===== src/rtl/if_fetch_unit_if.sv =====
// Fetch-unit bus bundle: instruction-memory req/gnt/rvalid channel, decode
// valid/ready channel, next-PC write port and the accepted-instruction counter.
interface if_fetch_unit_if #(
   parameter int unsigned ADDR_W = 10
);
   localparam int unsigned DATA_W = 32;

   // instruction memory channel
   logic              imem_req;
   logic [ADDR_W-1:0] imem_addr;
   logic              imem_gnt;
   logic              imem_rvalid;
   logic [DATA_W-1:0] imem_rdata;

   // decode channel
   logic              inst_valid;
   logic [DATA_W-1:0] inst;
   logic [DATA_W-1:0] inst_pc;
   logic              inst_ready;

   // next-PC logic and status
   logic              npc_we;
   logic [DATA_W-1:0] npc_in;
   logic [DATA_W-1:0] fetch_cnt;

   // fetch unit side
   modport master (
      output imem_req, imem_addr, inst_valid, inst, inst_pc, fetch_cnt,
      input  imem_gnt, imem_rvalid, imem_rdata, inst_ready, npc_we, npc_in
   );

   // environment side: memory, decode and next-PC logic
   modport slave (
      input  imem_req, imem_addr, inst_valid, inst, inst_pc, fetch_cnt,
      output imem_gnt, imem_rvalid, imem_rdata, inst_ready, npc_we, npc_in
   );
endinterface


===== src/rtl/if_fetch_unit.sv =====
// Instruction-fetch front end: holds the PC, performs one outstanding imem
// fetch at a time and hands the word to decode, then waits for the next PC.
module if_fetch_unit #(
   parameter logic [31:0] RESET_PC = 32'h0000_0000,
   parameter int unsigned ADDR_W   = 10
) (
   input  logic              clk,
   input  logic              rstn,
   if_fetch_unit_if.master   bus
);

   localparam int unsigned DATA_W = 32;

   typedef enum logic [2:0] {
      S_IDLE  = 3'd0,
      S_REQ   = 3'd1,
      S_WAIT  = 3'd2,
      S_VALID = 3'd3,
      S_NEXT  = 3'd4
   } state_e;

   state_e            state_q,      state_d;
   logic [DATA_W-1:0] pc_q,         pc_d;
   logic              imem_req_q,   imem_req_d;
   logic [ADDR_W-1:0] imem_addr_q,  imem_addr_d;
   logic              inst_valid_q, inst_valid_d;
   logic [DATA_W-1:0] inst_q,       inst_d;
   logic [DATA_W-1:0] inst_pc_q,    inst_pc_d;
   logic [DATA_W-1:0] fetch_cnt_q,  fetch_cnt_d;

   // state and output registers
   always_ff @(posedge clk or negedge rstn) begin
      if (!rstn) begin
         state_q      <= S_IDLE;
         pc_q         <= RESET_PC;
         imem_req_q   <= 1'b0;
         imem_addr_q  <= '0;
         inst_valid_q <= 1'b0;
         inst_q       <= '0;
         inst_pc_q    <= '0;
         fetch_cnt_q  <= '0;
      end else begin
         state_q      <= state_d;
         pc_q         <= pc_d;
         imem_req_q   <= imem_req_d;
         imem_addr_q  <= imem_addr_d;
         inst_valid_q <= inst_valid_d;
         inst_q       <= inst_d;
         inst_pc_q    <= inst_pc_d;
         fetch_cnt_q  <= fetch_cnt_d;
      end
   end

   // next state; outputs are precomputed so they appear registered in the new state
   always_comb begin
      state_d      = state_q;
      pc_d         = pc_q;
      imem_req_d   = imem_req_q;
      imem_addr_d  = imem_addr_q;
      inst_valid_d = inst_valid_q;
      inst_d       = inst_q;
      inst_pc_d    = inst_pc_q;
      fetch_cnt_d  = fetch_cnt_q;

      unique case (state_q)
         S_IDLE: begin
            state_d     = S_REQ;
            imem_req_d  = 1'b1;
            imem_addr_d = pc_q[ADDR_W-1:0];
         end

         S_REQ: begin
            if (bus.imem_gnt) begin
               state_d    = S_WAIT;
               imem_req_d = 1'b0;
            end
         end

         // responses are only honoured here, so stale data after a reset is dropped
         S_WAIT: begin
            if (bus.imem_rvalid) begin
               state_d      = S_VALID;
               inst_valid_d = 1'b1;
               inst_d       = bus.imem_rdata;
               inst_pc_d    = pc_q;
            end
         end

         S_VALID: begin
            if (bus.inst_ready) begin
               inst_valid_d = 1'b0;
               fetch_cnt_d  = fetch_cnt_q + DATA_W'(1);
               if (bus.npc_we) begin
                  state_d     = S_REQ;
                  pc_d        = bus.npc_in;
                  imem_req_d  = 1'b1;
                  imem_addr_d = bus.npc_in[ADDR_W-1:0];
               end else begin
                  state_d = S_NEXT;
               end
            end
         end

         S_NEXT: begin
            if (bus.npc_we) begin
               state_d     = S_REQ;
               pc_d        = bus.npc_in;
               imem_req_d  = 1'b1;
               imem_addr_d = bus.npc_in[ADDR_W-1:0];
            end
         end

         default: begin
            state_d = S_IDLE;
         end
      endcase
   end

   assign bus.imem_req   = imem_req_q;
   assign bus.imem_addr  = imem_addr_q;
   assign bus.inst_valid = inst_valid_q;
   assign bus.inst       = inst_q;
   assign bus.inst_pc    = inst_pc_q;
   assign bus.fetch_cnt  = fetch_cnt_q;

endmodule


===== src/flat_wrapper.sv =====
// flat-port wrapper written by rule: the top's interface ports become plain ports
module if_fetch_unit_flat 
#(
   parameter logic [31:0] RESET_PC = 32'h0000_0000,
   parameter int unsigned ADDR_W   = 10
)
  (clk, rstn, bus_imem_req, bus_imem_addr, bus_inst_valid, bus_inst, bus_inst_pc, bus_fetch_cnt, bus_imem_gnt, bus_imem_rvalid, bus_imem_rdata, bus_inst_ready, bus_npc_we, bus_npc_in);
  if_fetch_unit_if #(.ADDR_W(ADDR_W)) bus_i ();
  input  logic clk;
  input  logic rstn;
  output wire logic [$bits(bus_i.imem_req)-1:0] bus_imem_req;
  output wire logic [$bits(bus_i.imem_addr)-1:0] bus_imem_addr;
  output wire logic [$bits(bus_i.inst_valid)-1:0] bus_inst_valid;
  output wire logic [$bits(bus_i.inst)-1:0] bus_inst;
  output wire logic [$bits(bus_i.inst_pc)-1:0] bus_inst_pc;
  output wire logic [$bits(bus_i.fetch_cnt)-1:0] bus_fetch_cnt;
  input wire logic [$bits(bus_i.imem_gnt)-1:0] bus_imem_gnt;
  input wire logic [$bits(bus_i.imem_rvalid)-1:0] bus_imem_rvalid;
  input wire logic [$bits(bus_i.imem_rdata)-1:0] bus_imem_rdata;
  input wire logic [$bits(bus_i.inst_ready)-1:0] bus_inst_ready;
  input wire logic [$bits(bus_i.npc_we)-1:0] bus_npc_we;
  input wire logic [$bits(bus_i.npc_in)-1:0] bus_npc_in;
  assign bus_imem_req = bus_i.imem_req;
  assign bus_imem_addr = bus_i.imem_addr;
  assign bus_inst_valid = bus_i.inst_valid;
  assign bus_inst = bus_i.inst;
  assign bus_inst_pc = bus_i.inst_pc;
  assign bus_fetch_cnt = bus_i.fetch_cnt;
  assign bus_i.imem_gnt = bus_imem_gnt;
  assign bus_i.imem_rvalid = bus_imem_rvalid;
  assign bus_i.imem_rdata = bus_imem_rdata;
  assign bus_i.inst_ready = bus_inst_ready;
  assign bus_i.npc_we = bus_npc_we;
  assign bus_i.npc_in = bus_npc_in;
  if_fetch_unit #(.RESET_PC(RESET_PC), .ADDR_W(ADDR_W)) u_core (.clk(clk), .rstn(rstn), .bus(bus_i));
endmodule

===== config.mk =====
export PLATFORM = asap7
export DESIGN_NAME = if_fetch_unit_flat
export DESIGN_NICKNAME = d
export VERILOG_FILES = /design/src/rtl/if_fetch_unit_if.sv /design/src/rtl/if_fetch_unit.sv /design/src/flat_wrapper.sv
export SDC_FILE = /design/constraint.sdc
export NUM_CORES = 1
export LEC_CHECK = 0
export ABC_AREA = 1
export ABC_CLOCK_PERIOD_IN_PS = 500
export BUFFER_PORTS_ARGS = -buffer_cell BUFx2_ASAP7_75t_R
export CAP_MARGIN = 10
export CORE_UTILIZATION = 35
export CORNER = BC
export DETAILED_ROUTE_END_ITERATION = 10
export SLEW_MARGIN = 5
export SYNTH_ARGS = -nofsm -noshare
export SYNTH_HDL_FRONTEND = slang
export SYNTH_SLANG_ARGS = --single-unit

===== constraint.sdc =====
# times in ps, capacitances in fF
create_clock -name clk -period 500 [get_ports clk]
set_input_delay 25 -clock clk [delete_from_list [all_inputs] [get_ports clk]]
set_output_delay 25 -clock clk [all_outputs]
set_load 2 [all_outputs]

# Word-level counts from Yosys, hierarchy flattened

Cells that the tools add are included.

$add $sub $neg: 1
Equality and inequality tests: 8
Mux-type cells: 19
Reduce and logical (&&, ||, !) cells: 12

Operator list:

| operator                                            | number |
|---|---|
| two-way mux 32 bit                                  | 2 |
| one-hot mux 32 bit (2 select lines)                 | 1 |
| adder 32 x 1 -> 32 bit, second input constant       | 1 |
| one-hot mux 10 bit (3 select lines)                 | 1 |
| two-way mux 10 bit                                  | 2 |
| two-way mux 3 bit                                   | 5 |
| one-hot mux 3 bit (5 select lines)                  | 1 |
| != test 2 bit, second input constant                | 4 |
| AND reduction 2 bit                                 | 4 |
| equality test 3 x 2 -> 1 bit, second input constant | 2 |
| AND reduction 3 bit                                 | 2 |
| two-way mux 1 bit                                   | 5 |
| one-hot mux 1 bit (4 select lines)                  | 1 |
| AND reduction 4 bit                                 | 1 |
| nonzero test 2 bit                                  | 2 |
| nonzero test 4 bit                                  | 1 |
| equality test 3 x 1 -> 1 bit, second input constant | 1 |
| equality test 3 bit, second input constant          | 1 |
| logical NOT 3 bit                                   | 1 |
| nonzero test 3 bit                                  | 1 |
| one-hot mux 1 bit (2 select lines)                  | 1 |

Bits in registers: 143
Logic and storage cells: 48

# Depth between registers and ports, before layout

Gate-level depths: netlist of run 1.

Depth in word-level cells: 3
Mapped depth: 9
Depth with buffers taken out: 8

# Least setup slack after synthesis of run 1

Ideal clock, no wire load.

Kind: flip-flop to flip-flop
Start: register u_core.state_q[2]
End: register u_core.pc_q[3]
Library setup time: 15.3 ps
Arrival: 186.0 ps
Path slack: 298.7 ps
Cell stages (with the launch flop): 9
Path buffers: 2
Cell sequence: DFFASRHQNx1 > NAND2x2 > NOR2x2 > NAND2x1 > AND3x2 > BUFx12f > BUFx12f > NAND2x2 > OAI21x1

Word-level cells in the longest chain between the ends: 3
Elaborated cells on any way between the ends: 6
Those cells by class: eq/ne: 3; mux: 1; reduce/logical: 2

Ends and longest elaborated chain:

| what                                                                        | RTL line            | RTL |
|---|---|---|
| start, declared                                                             | if_fetch_unit.sv:22 | `state_e state_q, state_d;` |
| start signal, assigned                                                      | if_fetch_unit.sv:43 | `state_q <= state_d;` |
| equality test 3 x 2 -> 1 bit / equality test 3 bit (equally long branches)  | if_fetch_unit.sv:65 | `unique case (state_q)` |
| != test 2 bit (no source line) / nonzero test 2 bit (equally long branches) | n/a                 |  |
| AND reduction 2 bit (no source line)                                        | n/a                 |  |
| end signal, assigned                                                        | if_fetch_unit.sv:44 | `pc_q <= pc_d;` |
| end, declared                                                               | if_fetch_unit.sv:23 | `logic [DATA_W-1:0] pc_q, pc_d;` |

Parallel ways exist; a longest one is shown, timed or not.
A chain may end at the register's enable or synchronous reset.

# Worst setup path in the final report of run 1

Start: register u_core.state_q[1]
End: register u_core.inst_pc_q[21] (netlist: u_core.bus.inst_pc[21])

Word-level cells in the longest chain between the ends: 2

Ends and longest elaborated chain:

| what                                 | RTL line            | RTL |
|---|---|---|
| equality test 3 x 2 -> 1 bit         | if_fetch_unit.sv:65 |  |
| AND reduction 2 bit (no source line) | n/a                 |  |
| end signal, assigned                 | if_fetch_unit.sv:49 | `inst_pc_q <= inst_pc_d;` |
| end, declared                        | if_fetch_unit.sv:28 | `logic [DATA_W-1:0] inst_pc_q, inst_pc_d;` |

Every way passes these cells.

==> results of run 1 <==
==> layer usage <==
layer	track usage [%]	vias to the layer above	wire (µm)
M1	-	3056	-
M2	16.29	4179	872
M3	14.24	350	1056
M4	2.400	107	157
M5	2.581	0	97
M6	0	0	0
M7	0	-	0
==> cells in the final DEF (no fill, tap or decap), types with 2 or more instances in the layout <==
cell type,n
AND4x1_ASAP7_75t_R,3
BUFx6f_ASAP7_75t_R,3
AND3x1_ASAP7_75t_R,36
NAND3x1_ASAP7_75t_R,13
BUFx10_ASAP7_75t_R,16
CKINVDCx6p67_ASAP7_75t_R,4
CKINVDCx5p33_ASAP7_75t_R,4
TIEHIx1_ASAP7_75t_R,143
NAND2x1_ASAP7_75t_R,67
NAND2x2_ASAP7_75t_R,13
DFFASRHQNx1_ASAP7_75t_R,143
INVx4_ASAP7_75t_R,3
NOR2x1_ASAP7_75t_R,103
INVx5_ASAP7_75t_R,5
AO21x1_ASAP7_75t_R,79
BUFx3_ASAP7_75t_R,3
NOR3x1_ASAP7_75t_R,4
AND2x2_ASAP7_75t_R,8
AOI21x1_ASAP7_75t_R,7
BUFx2_ASAP7_75t_R,346
INVx1_ASAP7_75t_R,125
XOR2x2_ASAP7_75t_R,27
OAI21x1_ASAP7_75t_R,56
AOI22x1_ASAP7_75t_R,2
==> critical path, cell delays in order (launching register included) <==
cell                     delay [ps]
DFFASRHQNx1_ASAP7_75t_R          67
INVx4_ASAP7_75t_R                20
AND3x1_ASAP7_75t_R               21
BUFx3_ASAP7_75t_R                33
NAND2x2_ASAP7_75t_R              53
BUFx6f_ASAP7_75t_R               41
NOR2x1_ASAP7_75t_R               14
AO21x1_ASAP7_75t_R               14
==> worst max path at each step <==
stage	startpoint	endpoint	slack, ps	cells after the start
floorplan	u_core.state_q[2]$_DFFE_PN0P_	u_core.pc_q[3]$_DFFE_PN0P_	299	8
global placement	u_core.state_q[1]$_DFFE_PN0P_	u_core.bus.inst_pc[21]$_DFFE_PN0P_	202	7
detailed placement	u_core.state_q[1]$_DFFE_PN0P_	u_core.bus.inst_pc[21]$_DFFE_PN0P_	200	7
CTS	u_core.state_q[1]$_DFFE_PN0P_	u_core.bus.inst_pc[21]$_DFFE_PN0P_	199	7
global route	u_core.state_q[1]$_DFFE_PN0P_	u_core.bus.inst_pc[21]$_DFFE_PN0P_	169	7
finish	u_core.state_q[1]$_DFFE_PN0P_	u_core.bus.inst_pc[21]$_DFFE_PN0P_	178	7
==> flip-flops by register name (all words and copies together) (netlist names) <==
register / count
u_core.bus.inst_pc: 32
u_core.bus.imem_addr: 10
u_core.bus.fetch_cnt: 32
u_core.pc_q: 32
u_core.state_q: 3
u_core.bus.inst: 32
u_core.bus.imem_req: 1
u_core.bus.inst_valid: 1
==> area by class of cell <==
type | count | area share (%)
Tie cell | 143 | 4.284
Sequential cell | 143 | 37.13
Clock buffer | 17 | 2.307
Tap cell | 128 | 2.557
Inverter | 128 | 3.895
Timing Repair Buffer | 352 | 17.76
Clock inverter | 15 | 2.307
Multi-Input combinational cell | 423 | 29.76
==> cell usage after synthesis, drive strengths merged, types with 7 or more instances <==
cell type  instances
NAND2             80
BUF               30
AND2               8
AO21              79
AOI21              7
DFFASRHQN        143
AND3              37
OAI21             56
XOR2              27
NOR2             104
INV              128
NAND3             14
==> logic make-up (layout without fill, tap and decap cells) <==
kind of cell	count (synthesis)	after routing	synth area share [%]
other	1	143	0.04087
AND/OR/NAND/NOR	252	252	22.96
buffers and inverters	158	512	8.706
AO/OA/AOI/OAI	144	144	13.60
flip-flops	143	143	50.65
XOR/XNOR	27	27	4.046
==> metrics by stage <==
step                area (µm²)  util, %  instances  total power, W  worst slack, ps
detailed placement       126.9    42.09       1147        0.001651            200.3
global placement         126.9    42.09       1147        0.001646            201.7
floorplan                113.2        -        867        0.001469            298.7
finish                   146.0    48.44       1349        0.002109            178.0
global route             146.0    48.44       1349        0.002192            168.8
CTS                      145.8    48.39       1347        0.002124            198.6
==> report_power, final <==
part	switching [W]	internal [W]
Sequential	0.000109	0.000647
Combinational	0.000527	0.000396
Clock	0.000215	0.000216
==> impl_metrics.toml, run 1 <==
[clock_network]
cts.hold.buffers_added = 168
cts_resized = 0
clock_sinks = 143
insertion_delay_ps = 63
number_of_post_cts_setup_repair_buffers = 0
tritoncts_clock_tree = "done"
clkSlewWorstSetupHoldPaths_ps = 17
clk_root_buffer_cell = "BUFx4_ASAP7_75t_R"
number_of_buffers_on_the_longest_clock_path = 2
total_cts_buffers = 17
total_number_of_h_tree_levels = 4

[setup_path]
crit_path_start_kind = "register"
setup_slack_of_the_most_critical_reg_to_reg_path_ps = 178
critical_path.reg2reg.endpoint = "u_core.bus.inst_pc[21]$_DFFE_PN0P_"
critical_path.endpoint_type = "register"
reg2regPathDepth = 7
required_ps = 548
critPathKind = "reg2reg"
crit_path_max_fanout = 43
reg2reg_from = "u_core.state_q[1]$_DFFE_PN0P_"
crit_arrival_ps = 370

[flow_run]
max_cap_violations = 0

[yosys]
yosys_most_used_dff = "DFFASRHQNx1_ASAP7_75t_R"
postSynthCellCount = 725
async_flop_share_pct = 100.0
post-synth-top-area-cell = "DFFASRHQNx1_ASAP7_75t_R"
syn_avg_cell_area_um2 = 0.1476
synth.lib_cells_used.distinct = 29
ys.warnings.count = 1
ys_ff_latch = 143
syn-cell-area_um2 = 107.0
synthTopCellsByArea = "DFFASRHQNx1_ASAP7_75t_R (51%), NOR2x1_ASAP7_75t_R (8.4%), AO21x1_ASAP7_75t_R (6.5%)"
synthDominantCellAreaShare_pct = 50.65
ys_seq_area_share_pct = 50.65

[finish]
seq_area_um2 = 54.21
layout-drive-gt1-share_pct = 36.04
fillers = 1549
layout-area-overhead-vs-synth_pct = 36.42
design.final.nets = 1278
multi_input_area_um2 = 43.45
insertedDiodeCount = 0

[routing]
wl_per_cell_um = 1.618
initial_drc_count = 220
route.vias.total = 7692
routed_wl_mm = 2.183
via_density_per_instance = 5.702
firstDrtPassIters = 4
post_detailed_route_drc_marker_count = 0
postRouteAntennaNets = 0

[floorplan]
die_y_um = 19.49
fp.dieArea_um2 = 379.7
die-width_um = 19.49
initial_utilization_pct = 35.51
core_area_um2 = 301.4
boundaryPins = 178
num_rows = 64

[min_path]
hold-path-endpoint = "u_core.pc_q[31]$_DFFE_PN0P_"
timing.hold.worst_path_depth = 6
hp-class = "in2reg"
min_from = "bus_npc_in[31]"

[global_route]
total_global_route_track_usage_pct = 7.236
grt_first_pass_wirelength_mm = 3.560
first_global_vias = 7329
largest_net_degree_at_the_start_of_global_routing = 88
overflow = 0

[timing]
maxSlewHeadroom_pct = 27.35
clock_skew_ps = 4.245
tightest_slew_ps = 232.5
grt_setup_unrepaired = "false"
final.period_utilization_pct = 64.40
finalHoldViolCount = 0
final-setup-viol-count = 0
timing.final.crit_period_ps = 322.0
timing.fmax_mhz = 3106
setup_tns_ps = 0
final-max-slew-violation-count = 0
worst_hold_slack_ps = 7.022

[place]
portBuffers = 177
gp_routability_congestion = 0.5330
dp.final_hpwl_mm = 1.535

[pwr]
cellPowerDensity_nw_per_um2 = 14440
ir_worst_vdd_mv = 3.283
total_leakage_power_nw = 68.55

[outcome]
status = "finished clean"
Note: power is estimated with default switching activity, not from simulation.
==> run 2, diff against run 1 <==
--- a/config.mk
+++ b/config.mk
@@ -5,8 +5,8 @@
 export SDC_FILE = /design/constraint.sdc
 export NUM_CORES = 1
 export LEC_CHECK = 0
-export ABC_AREA = 1
-export ABC_CLOCK_PERIOD_IN_PS = 500
+export ABC_AREA = 0
+export ABC_CLOCK_PERIOD_IN_PS = 280
 export BUFFER_PORTS_ARGS = -buffer_cell BUFx2_ASAP7_75t_R
 export CAP_MARGIN = 10
 export CORE_UTILIZATION = 35
==> constraint.sdc (replaced) <==
# times in ps, capacitances in fF
create_clock -name clk -period 280 [get_ports clk]
set_input_delay 14 -clock clk [delete_from_list [all_inputs] [get_ports clk]]
set_output_delay 14 -clock clk [all_outputs]
set_load 2 [all_outputs]
==> impl_metrics.toml, run 2 <==
[finish]
design.final.nets = 1282
layout-drive-gt1-share_pct = 46.41
insertedDiodeCount = 0
layoutNonFillerInstCount = 1348
highest_count_cells_in_the_layout_ignoring_fill_and_taps = "BUFx2_ASAP7_75t_R (392), INVx1_ASAP7_75t_R (147), DFFASRHQNx1_ASAP7_75t_R (143), TIEHIx1_ASAP7_75t_R (143), AO21x1_ASAP7_75t_R (67)"
final_core_utilization_pct = 50.21
layout-area-overhead-vs-synth_pct = 41.46
layout.cells.most_common = "BUFx2_ASAP7_75t_R"

[place]
post-place-cells = 1102
gp_routability_congestion = 0.5335
portBuffers = 177
dp.final_hpwl_mm = 1.589

[clock_network]
cts.hold.buffers_added = 209
insertion_delay_ps = 70
number_of_post_cts_setup_repair_buffers = 0
total_number_of_h_tree_levels = 4
clkSlewWorstSetupHoldPaths_ps = 12
clock_sinks = 143
cts_resized = 0
number_of_buffers_on_the_longest_clock_path = 2
total_cts_buffers = 17
tritoncts_clock_tree = "done"
clk_root_buffer_cell = "BUFx4_ASAP7_75t_R"

[routing]
route.vias.total = 8052
routed_wl_mm = 2.400
initial_drc_count = 204
firstDrtPassIters = 3
post_detailed_route_drc_marker_count = 0
via_density_per_instance = 5.973
postRouteAntennaNets = 0
wl_per_cell_um = 1.780

[timing]
tightest_slew_ps = 160.3
grt_setup_unrepaired = "false"
worst_hold_slack_ps = -0.3181
setup_tns_ps = 0
clock_skew_ps = 11.41
finalHoldViolCount = 3
final-max-slew-violation-count = 0
final-setup-viol-count = 0
timing.fmax_mhz = 4078
timing.final.crit_period_ps = 245.2
maxSlewHeadroom_pct = 49.89
final.period_utilization_pct = 87.57

[setup_path]
critical_path.endpoint_type = "register"
crit_path_max_fanout = 59
critical_path.reg2reg.endpoint = "u_core.bus.inst[26]$_DFFE_PN0P_"
reg2reg_from = "u_core.state_q[1]$_DFFE_PN0P_"
crit_path_start_kind = "register"
critPathKind = "reg2reg"
crit_arrival_ps = 293
setup_slack_of_the_most_critical_reg_to_reg_path_ps = 35
required_ps = 328
reg2regPathDepth = 6

[floorplan]
fp.dieArea_um2 = 358.7
die_y_um = 18.94
die-width_um = 18.94
num_rows = 62
boundaryPins = 178
core_area_um2 = 282.9
initial_utilization_pct = 35.49

[pwr]
power.net_switching_w = 0.001222
power.internal_w = 0.002378
cellPowerDensity_nw_per_um2 = 25350
p_seq_share_pct = 36.3
finalPower_w = 0.003601
total_leakage_power_nw = 71.28
p_comb_share_pct = 42.3
power.share.clock_pct = 21.4
swShare_pct = 33.95
ir_worst_vdd_mv = 8.159

[outcome]
status = "complete, but fails checks"
failed_checks = "hold timing"

[yosys]
synth.most_common_cell = "INVx1_ASAP7_75t_R"
yosys_most_used_dff = "DFFASRHQNx1_ASAP7_75t_R"
syn-cell-area_um2 = 100.4
ys_seq_area_share_pct = 53.98
synthTopCellsByArea = "DFFASRHQNx1_ASAP7_75t_R (54%), INVx1_ASAP7_75t_R (6.4%), AO21x1_ASAP7_75t_R (5.8%)"
async_flop_share_pct = 100.0
ys_top_cells_by_count = "INVx1_ASAP7_75t_R (147), DFFASRHQNx1_ASAP7_75t_R (143), AO21x1_ASAP7_75t_R (67), AND3x1_ASAP7_75t_R (43), OA21x2_ASAP7_75t_R (43)"
synthDominantCellAreaShare_pct = 53.98
ys.warnings.count = 1
ys_ff_latch = 143
syn_avg_cell_area_um2 = 0.1466
synth.lib_cells_used.distinct = 30
post-synth-top-area-cell = "DFFASRHQNx1_ASAP7_75t_R"
postSynthCellCount = 685

[global_route]
overflow = 0
largest_net_degree_at_the_start_of_global_routing = 60
total_global_route_track_usage_pct = 8.211
grt_first_pass_wirelength_mm = 3.772
first_global_vias = 7486

[flow_run]
max_cap_violations = 0

[min_path]
hp-class = "in2async"
run 2: cell count changes in the layout (fill, tap and decap cells not counted), sizes merged, moves of 14 or more:
cell   previous run  this run
BUF             369       423
XNOR2             0        29
OAI21            56         3
OR2               1        19
NOR2            104         4
OA21              0        43
INV             135       157
NAND3            14         0
OR3               0        16
NAND2            80        38
XOR2             27         0
OR4               0        23
AND2              8        40
run 2: cell type report:
| cell class | count | area [µm²] |
|---|---|---|
| fillers | 1480 | 140.9 |
| flip-flops and latches | 143 | 54.21 |
| multi-input cells | 358 | 36.81 |
| repair buffers | 402 | 29.70 |
| inverters | 147 | 6.430 |
| tie cells | 143 | 6.255 |
| clock buffers | 21 | 4.141 |
| well taps | 124 | 3.616 |
| clock inverters | 10 | 0.9040 |
run 2: how the worst max path moves through the flow:
| stage | start | cells past startpoint | slack (ps) | end |
|---|---|---|---|---|
| after floorplan | u_core.bus.fetch_cnt[2]$_DFFE_PN0P_ | 5 | 89 | u_core.bus.fetch_cnt[12]$_DFFE_PN0P_ |
| after global placement | u_core.state_q[2]$_DFFE_PN0P_ | 5 | 59 | u_core.pc_q[18]$_DFFE_PN0P_ |
| after detailed placement | u_core.state_q[2]$_DFFE_PN0P_ | 5 | 56 | u_core.pc_q[12]$_DFFE_PN0P_ |
| after CTS | u_core.state_q[2]$_DFFE_PN0P_ | 6 | 50 | u_core.pc_q[21]$_DFFE_PN0P_ |
| after global routing | u_core.state_q[2]$_DFFE_PN0P_ | 6 | 29 | u_core.pc_q[13]$_DFFE_PN0P_ |
| final | u_core.state_q[1]$_DFFE_PN0P_ | 6 | 35 | u_core.bus.inst[26]$_DFFE_PN0P_ |
run 2: power groups by stage:
stage               sequential (W)  clock, W  combinational, W
floorplan                  0.00130         0           0.00110
global placement           0.00132         0           0.00143
detailed placement         0.00132         0           0.00144
CTS                        0.00131  0.000777           0.00153
global route               0.00132  0.000805           0.00159
finish                     0.00131  0.000770           0.00152
run 2: metrics by stage:
step | area, µm² | setup slack [ps]
2_1_floorplan | 106.6 | 89.34
3_3_place_gp | 121.3 | 58.77
3_5_place_dp | 121.3 | 56.34
4_1_cts | 141.6 | 50.38
5_1_grt | 142.1 | 29.07
6_report | 142.1 | 34.79
run 2: critical path, cell delays in order (launching register included):
cell	delay [ps]
DFFASRHQNx1_ASAP7_75t_R	62
INVx1_ASAP7_75t_R	25
AND4x2_ASAP7_75t_R	33
BUFx6f_ASAP7_75t_R	25
AND2x2_ASAP7_75t_R	27
BUFx2_ASAP7_75t_R	13
AO21x1_ASAP7_75t_R	12
run 2: layer usage:
metal  wire length [µm]  GRT usage (%)  vias to the layer above
M3                 1173          16.53                      466
M1                    -              -                     3074
M5                  111          2.987                        0
M2                  914          18.04                     4400
M6                    0              0                        0
M4                  201          2.792                      112
M7                    0              0                        -
run 2: cell families after synthesis:
family / synth area share [%]
buffers and inverters: 9.335
AO/OA/AOI/OAI: 13.75
flip-flops: 53.98
other: 0.04355
XOR/XNOR: 4.791
AND/OR/NAND/NOR: 18.10
==> run 3, diff against run 2 <==
==> constraint.sdc (replaced) <==
# times in ps, capacitances in fF
create_clock -name clk -period 280 [get_ports clk]
set_input_delay 28 -clock clk [delete_from_list [all_inputs] [get_ports clk]]
set_output_delay 28 -clock clk [all_outputs]
set_load 2 [all_outputs]
==> impl_metrics.toml, run 3 (synthesis gave the netlist of run 2 again) <==
[timing]
grt_setup_unrepaired = "false"
maxSlewHeadroom_pct = 66.95
finalHoldViolCount = 0
timing.final.crit_period_ps = 232.9
timing.fmax_mhz = 4295
final-max-slew-violation-count = 0
final.period_utilization_pct = 83.16
setup_tns_ps = 0
clock_skew_ps = 4.265
final-setup-viol-count = 0
tightest_slew_ps = 105.8
worst_hold_slack_ps = 2.602

[clock_network]
clkSlewWorstSetupHoldPaths_ps = 12
clk_root_buffer_cell = "BUFx4_ASAP7_75t_R"
tritoncts_clock_tree = "done"
clock_sinks = 143
insertion_delay_ps = 63
number_of_buffers_on_the_longest_clock_path = 2
total_number_of_h_tree_levels = 4
total_cts_buffers = 17
number_of_post_cts_setup_repair_buffers = 0

[global_route]
grt_first_pass_wirelength_mm = 3.662
first_global_vias = 7206
overflow = 0
total_global_route_track_usage_pct = 8.006
largest_net_degree_at_the_start_of_global_routing = 41

[setup_path]
reg2reg_from = "u_core.state_q[1]$_DFFE_PN0P_"
crit_path_max_fanout = 40
critical_path.endpoint_type = "register"
critPathKind = "reg2reg"
crit_path_start_kind = "register"
crit_arrival_ps = 280
setup_slack_of_the_most_critical_reg_to_reg_path_ps = 47
required_ps = 327
reg2regPathDepth = 4
critical_path.reg2reg.endpoint = "u_core.bus.inst_pc[24]$_DFFE_PN0P_"

[floorplan]
fp.dieArea_um2 = 358.7
boundaryPins = 178
core_area_um2 = 282.9
num_rows = 62
initial_utilization_pct = 35.49
die_y_um = 18.94
die-width_um = 18.94

[routing]
initial_drc_count = 173
wl_per_cell_um = 1.849
m4RoutedLength_um = 220
wirelength_m2_um = 911
m3WireLength_mm = 1.100
route.vias.total = 7588
firstDrtPassIters = 4
post_detailed_route_drc_marker_count = 0
postRouteAntennaNets = 0
via_density_per_instance = 6.008
routed_wl_mm = 2.335

[min_path]
hold-path-endpoint = "u_core.pc_q[14]$_DFFE_PN0P_"
min_from = "bus_npc_in[14]"
hp-class = "in2reg"
timing.hold.worst_path_depth = 4

[place]
post-place-cells = 1105
gp_routability_congestion = 0.5320
dp.final_hpwl_mm = 1.639
portBuffers = 177

[outcome]
status = "finished clean"

[flow_run]
max_cap_violations = 0

[finish]
layout.cells.most_common = "BUFx2_ASAP7_75t_R"
highest_count_cells_in_the_layout_ignoring_fill_and_taps = "BUFx2_ASAP7_75t_R (303), INVx1_ASAP7_75t_R (147), DFFASRHQNx1_ASAP7_75t_R (143), TIEHIx1_ASAP7_75t_R (143), AO21x1_ASAP7_75t_R (67)"
insertedDiodeCount = 0
design.final.nets = 1197
layout-area-overhead-vs-synth_pct = 35.99
final_core_utilization_pct = 48.27
layoutNonFillerInstCount = 1263
layout-drive-gt1-share_pct = 42.41

[pwr]
ir_worst_vdd_mv = 7.583
total_leakage_power_nw = 66.89
cellPowerDensity_nw_per_um2 = 26130
finalPower_w = 0.003569
## run 3: cell count changes in the layout (fill, tap and decap cells not counted)
cell,delta
CKINVDCx5p33_ASAP7_75t_R,+1
BUFx24_ASAP7_75t_R,+1
BUFx12_ASAP7_75t_R,-1
BUFx6f_ASAP7_75t_R,-1
BUFx2_ASAP7_75t_R,-89
INVx3_ASAP7_75t_R,-1
BUFx3_ASAP7_75t_R,+3
BUFx8_ASAP7_75t_R,+3
INVx5_ASAP7_75t_R,-1
## run 3: worst max-delay path: stages, from the launching register on
cell	delay (ps)
DFFASRHQNx1_ASAP7_75t_R	61
INVx1_ASAP7_75t_R	24
AND4x2_ASAP7_75t_R	57
BUFx24_ASAP7_75t_R	35
OA21x2_ASAP7_75t_R	24
## run 3: where the power goes
group | total, W | switching (W) | internal (W)
Combinational | 0.00148 | 0.000729 | 0.000755
Sequential | 0.00131 | 0.000151 | 0.00115
Clock | 0.000779 | 0.000326 | 0.000454
## run 3: layout make-up
class                   count  area (µm²)
clock buffers              22       4.359
fillers                  1461       146.4
flip-flops and latches    143       54.21
repair buffers            317       23.84
clock inverters             9       1.050
inverters                 147       6.430
tie cells                 143       6.255
multi-input cells         358       36.81
well taps                 124       3.616
## run 3: repair_timing
item,CTS,global route
resized for setup,0,0
hold endpoints to repair,119,17
hold buffers,110,17
## run 3: layer usage
| layer | track usage, % | part of all wire (%) | vias to the layer above |
|---|---|---|---|
| M1 | - | - | 2907 |
| M2 | 18.20 | 39 | 4106 |
| M3 | 15.57 | 47 | 457 |
| M4 | 3.095 | 9.4 | 118 |
| M5 | 2.568 | 4.4 | 0 |
| M6 | 0 | 0 | 0 |
| M7 | 0 | 0 | - |
## run 3: worst max path at each step
stage	from	end	slack [ps]	depth (start not counted)
4_1_cts	u_core.state_q[1]$_DFFE_PN0P_	u_core.bus.inst[27]$_DFFE_PN0P_	49	5
6_report	u_core.state_q[1]$_DFFE_PN0P_	u_core.bus.inst_pc[24]$_DFFE_PN0P_	47	4
5_1_grt	u_core.state_q[1]$_DFFE_PN0P_	u_core.bus.inst[27]$_DFFE_PN0P_	41	5
3_5_place_dp	u_core.state_q[1]$_DFFE_PN0P_	u_core.bus.inst[27]$_DFFE_PN0P_	53	5
3_3_place_gp	u_core.state_q[1]$_DFFE_PN0P_	u_core.bus.inst[29]$_DFFE_PN0P_	56	5
2_1_floorplan	u_core.bus.fetch_cnt[2]$_DFFE_PN0P_	u_core.bus.fetch_cnt[12]$_DFFE_PN0P_	89	5
## run 3: through the flow
stage	cell area (µm²)	setup WS [ps]
4_1_cts	135.3	49.19
3_3_place_gp	121.9	55.67
5_1_grt	136.6	40.87
6_report	136.6	47.15
2_1_floorplan	106.6	89.34
3_5_place_dp	121.9	53.17
